## src/rtl/main_addsub.sv

```systemverilog
// Modular add/subtract unit: registers (X +/- Y) mod MODULUS one cycle after
// in_valid, with an error flag for out-of-range operands.
module main_addsub #(
  parameter int MODULUS = 11,
  parameter int WIDTH   = 4
) (
  input  logic clk,
  input  logic rst,
  input  logic s,
  input  logic x3,
  input  logic x2,
  input  logic x1,
  input  logic x0,
  input  logic y3,
  input  logic y2,
  input  logic y1,
  input  logic y0,
  input  logic in_valid,
  output logic z3,
  output logic z2,
  output logic z1,
  output logic z0,
  output logic out_valid,
  output logic err
);

  // WIDTH+1 bits so MODULUS=16 and the raw sum both fit without overflow.
  localparam logic [WIDTH:0] MOD_W = (WIDTH+1)'(MODULUS);

  function automatic logic [WIDTH-1:0] mod_add(input logic [WIDTH-1:0] a,
                                               input logic [WIDTH-1:0] b);
    logic [WIDTH:0] sum;
    sum = {1'b0, a} + {1'b0, b};
    if (sum >= MOD_W) sum = sum - MOD_W;
    return sum[WIDTH-1:0];
  endfunction

  function automatic logic [WIDTH-1:0] mod_sub(input logic [WIDTH-1:0] a,
                                               input logic [WIDTH-1:0] b);
    logic [WIDTH:0] diff;
    // Wraparound of the WIDTH+1 bit difference cancels once MOD_W is added back.
    diff = {1'b0, a} - {1'b0, b};
    if (a < b) diff = diff + MOD_W;
    return diff[WIDTH-1:0];
  endfunction

  logic [WIDTH-1:0] w_x_p0;
  logic [WIDTH-1:0] w_y_p0;
  logic             w_oor_p0;
  logic [WIDTH-1:0] w_res_p0;

  logic [WIDTH-1:0] r_z_p1;
  logic             r_vld_p1;
  logic             r_err_p1;

  // ---- stage p0: operand assembly, range check, arithmetic ----
  assign w_x_p0   = {x3, x2, x1, x0};
  assign w_y_p0   = {y3, y2, y1, y0};
  assign w_oor_p0 = ({1'b0, w_x_p0} >= MOD_W) || ({1'b0, w_y_p0} >= MOD_W);
  assign w_res_p0 = w_oor_p0 ? '0 : (s ? mod_sub(w_x_p0, w_y_p0)
                                       : mod_add(w_x_p0, w_y_p0));

  // ---- stage p1: result register; Z holds when no new operands arrive ----
  always_ff @(posedge clk) begin
    if (rst) begin
      r_z_p1   <= '0;
      r_vld_p1 <= 1'b0;
      r_err_p1 <= 1'b0;
    end else begin
      r_vld_p1 <= in_valid;
      r_err_p1 <= in_valid & w_oor_p0;
      if (in_valid) r_z_p1 <= w_res_p0;
    end
  end

  assign {z3, z2, z1, z0} = r_z_p1;
  assign out_valid        = r_vld_p1;
  assign err              = r_err_p1;

endmodule

```

## config.mk

```make
export PLATFORM = asap7
export DESIGN_NAME = main_addsub
export DESIGN_NICKNAME = d
export VERILOG_FILES = /design/src/rtl/main_addsub.sv
export SDC_FILE = /design/constraint.sdc
export NUM_CORES = 1
export LEC_CHECK = 0
export BUFFER_PORTS_ARGS = -buffer_cell BUFx2_ASAP7_75t_R
export CAP_MARGIN = 20
export CORE_AREA = 1 1 5.5 5.7
export CORNER = TC
export DETAILED_ROUTE_END_ITERATION = 8
export DIE_AREA = 0 0 6.5 6.7
export PLACE_DENSITY_LB_ADDON = 0.15
export SETUP_SLACK_MARGIN = 40.0
export SYNTH_ARGS = -nofsm -noshare
export SYNTH_HDL_FRONTEND = slang
export SYNTH_SLANG_ARGS = --single-unit
```

## constraint.sdc

```tcl
# times in ps, capacitances in fF
create_clock -name clk -period 355 [get_ports clk]
set_input_delay 35.5 -clock clk [delete_from_list [all_inputs] [get_ports clk]]
set_output_delay 35.5 -clock clk [all_outputs]
set_load 0.5 [all_outputs]
```

After elaboration in Yosys (flattened, before gate mapping):

Cells that the tools add are included.

* register bits after elaboration: 6
* word-level logic and storage cells: 17
* output and inout port bits: 6

* multiplexer cells: 4
* bitwise gates (word level): 1
* $lt $le $gt $ge: 4
* add/sub/neg operators: 4
* reduce and logical (&&, ||, !) cells: 1

Operators by type and width (number)
* $mux 4: 4
* $ge 4x4->1 const B: 2
* $add 4x4->5: 1
* $ge 5x4->1 const B: 1
* $add 4x4->4 const B: 1
* $lt 4x4->1: 1
* $sub 4x4->4: 1
* $sub 4x4->4 const B: 1
* $and 1x1->1: 1
* $logic_or 1x1->1: 1

Longest topological paths before layout:

* depth after elaboration: 5
* mapped depth: 11

Worst setup path before layout:

OpenSTA, ideal clock, no wires.

* path kind: input to register
* start: input x0
* end: register r_z_p1[0]
* arrival: 335.9 ps
* stages: 9
* path buffers: 0
* library setup time: 6.3 ps
* path slack: 12.8 ps
* cell sequence: AND2x2 MAJx2 MAJx2 INVx1 FAx1 OR3x1 OA211x2 XNOR2x1 AO32x1

* cells in the longest elaborated chain, start to end: 5
* elaborated cells between the ends (all ways): 12

RTL lines
* start: declaration: line 13 `input logic x0,`
* $add 4x4->5 or $sub 4x4->4 (tied branches): line 33, 42
* $sub 4x4->4, or another cell as far along: line 34 `if (sum >= MOD_W) sum = sum - MOD_W;`
* $mux 4, on equally long branches: line 34, 43
* $mux 4: line 60 `assign w_res_p0 = w_oor_p0 ? '0 : (s ? mod_sub(w_x_p0, w_y_p0)`
* $mux 4 *: line 60
* end signal: assignment: line 72 `if (in_valid) r_z_p1 <= w_res_p0;`
* end: declaration: line 52 `logic [WIDTH-1:0] r_z_p1;`

Every way passes the cells marked *; elsewhere a longest branch is shown, timed or not.
A chain may end at the register's enable or synchronous reset.

Worst setup path after layout:

* start: input x0
* end: register r_z_p1[1]

The elaborated chain is that of the path after synthesis.

==> summary.md <==
| Metric | Value |
|---|---|
| Slowest library cell on the worst path | `FAx1` |
| Cell count after synthesis | `85` |
| Placer Congestion | `0.503` |
| Post-Place Worst Slack | `0.890 ps` |
| Nets@finish | `about 140` |
| Global-route total usage across every layer | `under 10%` |
| Drt drc | `0` |
| Max incr delay on CP | `around 70 ps` |
| R2R depth | `4` |
| Critical path origin | `x0` |
| Sequential share of the synthesized area | `between 10% and 20%` |
| Critical path, cell by cell | `BUFx2, AND2x4, MAJx2, MAJx2, INVx2, FAx1, BUFx3, NOR2x1, NOR2x1, OA31x2, OAI22x1, AOI211x1` |
| CP Depth | `12` |
| Antenna-violating nets left | `0` |
| Hold bufs inserted after CTS | `0` |
| Layout area overhead | `35.7%` |
| Final Hold Viols | `0` |
| Synth cell count leaders | `INVx1, NOR2x1, AO21x1, DFFHQNx1, FAx1` |
| Simple-gate share of the synthesized area | `between 10% and 20%` |
| RSZ-0062 raised after global routing | `false` |
| First-pass DRT Iterations | `2` |
| Crit path to | `r_z_p1[1]$_SDFFE_PP0P_` |
| Synthesized flop and latch total | `6` |
| Adder-Cell Fraction of Synth Area | `about an eighth` |
| Total Wirelength | `around 180 um` |
| Data arrival time of the critical path | `between 300 and 400 ps` |
| Period utilization | `between 80% and 90%` |
| Die area | `43.6 sq um` |
| Cell count after placement | `around 150` |
| Area contributors post-synth | `DFFHQNx1, FAx1, INVx1, XNOR2x2, NOR2x1` |
| Top delay family on crit path | `adder cells` |
| Average cell area after synthesis | `between 0.1 and 0.15 sq um` |
| # H-tree levels | `1` |
| Fin. max-slew vios | `0` |
| Final WS setup | `about 55 ps` |
| Largest net degree at the start of global routing | `12` |
| Die height | `approximately 6.7 um` |
| Wire per inst | `around 1.2 um` |
| WP data required | `377 ps` |
| Min Clock Period, post-route | `between 200 and 300 ps` |
| Total CTS buffers | `3` |
| Worst slew pin tran | `92.9 ps` |
| Synth Flop Type | `DFFHQNx1` |
| Max Fclk | `3330 MHz` |
| Antenna cells | `0` |
| Clock Skew | `0 ps` |
| Setup slack, reg-to-reg | `207 ps` |
| Post-synthesis net count | `roughly 100` |
| Worst VDD drop | `2.17 mV` |
| M3 wire length | `about 100 um` |
| DIE WIDTH | `roughly 6.5 um` |
| Static leakage power | `~10 nW` |
| Skew-Pair Late Insertion Delay | `roughly 36 ps` |
| Cell area power density | `about 6400 nW/um^2` |
| Setup violators final | `0` |
| Via count | `805` |
| Core ar. | `20.3 sq um` |
| Setup crit end kind | `flip-flop` |
| Slew headroom | `71.0%` |
| # fillers | `between 100 and 150` |
| Yosys top cell area share | `17.2%` |
| Worst setup SP type | `input port` |
| IO buf count | `17` |
| Buf/Inv on CP | `3` |
| Reg2reg start | `r_z_p1[1]$_SDFFE_PP0P_` |
| Yosys warns | `1` |
| CTS Sinks | `6` |
| Most frequent cell after synthesis | `INVx1` |
| Largest family of logic cells by synthesized area | `compound AO/OA/AOI/OAI gates` |
| Asr flop ratio synth | `0%` |
| M4 WL | `13 um` |
| Max_cap viols | `0` |
| First-pass GRT wire length | `around 320 um` |
| 1st-iter DRT viols | `11` |
| Gr ovfl total | `0` |
| Max layer used | `M5` |
| Count of cell types in the netlist | `30` |
| Leading area contributor after synthesis | `DFFHQNx1` |
| Xor/xnor share of the synthesized area | `~11%` |
| Post-synthesis compound-gate area fraction | `between 20% and 30%` |
| Site Rows | `17` |
| Avg Vias per Cell | `5.33` |
| Vias in the first global route | `~800` |
| Critical path class | `input port to flip-flop` |
| Root buf cell | `BUFx2` |
| Mapped cell area | `~10 sq um` |
| End of the worst register-to-register path | `r_z_p1[1]$_SDFFE_PP0P_` |
| Worst Hold Class | `input port to flip-flop` |
| Final std cells w/o fill | `~150` |
| IO Count | `18` |
| Ratio of cells with drive above 1 in the final layout | `between 40 and 50%` |
| Hpwl dp | `about 160 um` |
| Status | `complete, no violations` |
| Initial core utilization | `between 50% and 60%` |
| Reg clk slew, reported paths | `around 13 ps` |
| Setup_tns | `0 ps` |
| CP Max Fanout | `5` |
| CTS tree | `done` |
| Clk buf depth | `2` |
| WL M2 | `between 50 and 60 um` |
==> where the power goes <==
| part | internal (mW) | switching [mW] |
|---|---|---|
| combinational | 0.0252 | 0.0244 |
| sequential | 0.0221 | 0.000637 |
| clock | 0.00857 | 0.00709 |
| total | 0.0559 | 0.0321 |
==> layout make-up <==
cell class / instances / area, sq um / share of cell area [%]
clock buffers: 3 / 0.219 / 1.58
inverters: 20 / 0.919 / 6.65
multi-input cells: 58 / 7.49 / 54.3
flip-flops and latches: 6 / 1.75 / 12.7
well taps: 34 / 0.991 / 7.18
repair buffers: 30 / 2.43 / 17.6
==> cell families (layout without fill, tap and decap cells) <==
group / after synthesis / in the layout
AO/OA/AOI/OAI: 23 / 23
AND/OR/NAND/NOR: 21 / 21
buffers and inverters: 21 / 53
adder cells (fa/ha/maj): 7 / 7
XOR/XNOR: 7 / 7
flip-flops: 6 / 6
==> cell usage in the layout, fill, tap and decap left out, types with 2 or more instances in the layout <==
cell type / n
AO21x1: 6
AO32x1: 2
AOI211x1: 3
BUFx2: 20
BUFx3: 12
DFFHQNx1: 6
FAx1: 5
INVx1: 17
INVx2: 3
MAJx2: 2
NAND2x1: 4
NOR2x1: 7
OA211x2: 3
OAI21x1: 2
OAI22x1: 2
OR3x1: 2
XNOR2x1: 2
XNOR2x2: 4
==> how the worst min path moves through the flow <==
stage	cells after the start	endpoint	startpoint	slack [ps]
floorplan	1	r_z_p1[1]$_SDFFE_PP0P_	rst	31
detailed placement	1	r_z_p1[2]$_SDFFE_PP0P_	r_z_p1[2]$_SDFFE_PP0P_	52
global route	2	r_z_p1[1]$_SDFFE_PP0P_	rst	18
CTS	2	r_z_p1[1]$_SDFFE_PP0P_	rst	18
finish	2	r_z_p1[1]$_SDFFE_PP0P_	rst	18
global placement	1	r_z_p1[2]$_SDFFE_PP0P_	r_z_p1[2]$_SDFFE_PP0P_	52
==> stage by stage <==
stage / hold WS [ps] / area (sq um) / util, % / power (mW)
after CTS: 18.4 / 13.6 / 67.1 / 0.0871
after floorplan: 31.2 / 10.3 / - / 0.0574
after global placement: 51.7 / 13.4 / 66.0 / 0.0712
final: 17.9 / 13.8 / 67.9 / 0.0880
after global routing: 18.4 / 13.8 / 67.9 / 0.0910
after detailed placement: 51.8 / 13.4 / 66.0 / 0.0719
==> metal layers <==
layer / vias to the layer above / track usage (%)
M1: 335 / -
M2: 435 / 9.61
M3: 28 / 13.7
M4: 7 / 1.94
M5: 0 / 2.15
M6: 0 / 0
M7: - / 0
==> timing repair <==
item	in CTS	in global routing
setup buffers	0	2
setup endpoints to repair	0	4
gates resized for setup	0	0
==> flip-flops by register name (all words and copies together), names as in the netlist <==
| register | count |
|---|---|
| r_z_p1 | 4 |
| err | 1 |
| out_valid | 1 |
Power figures use the tool's default switching activity.
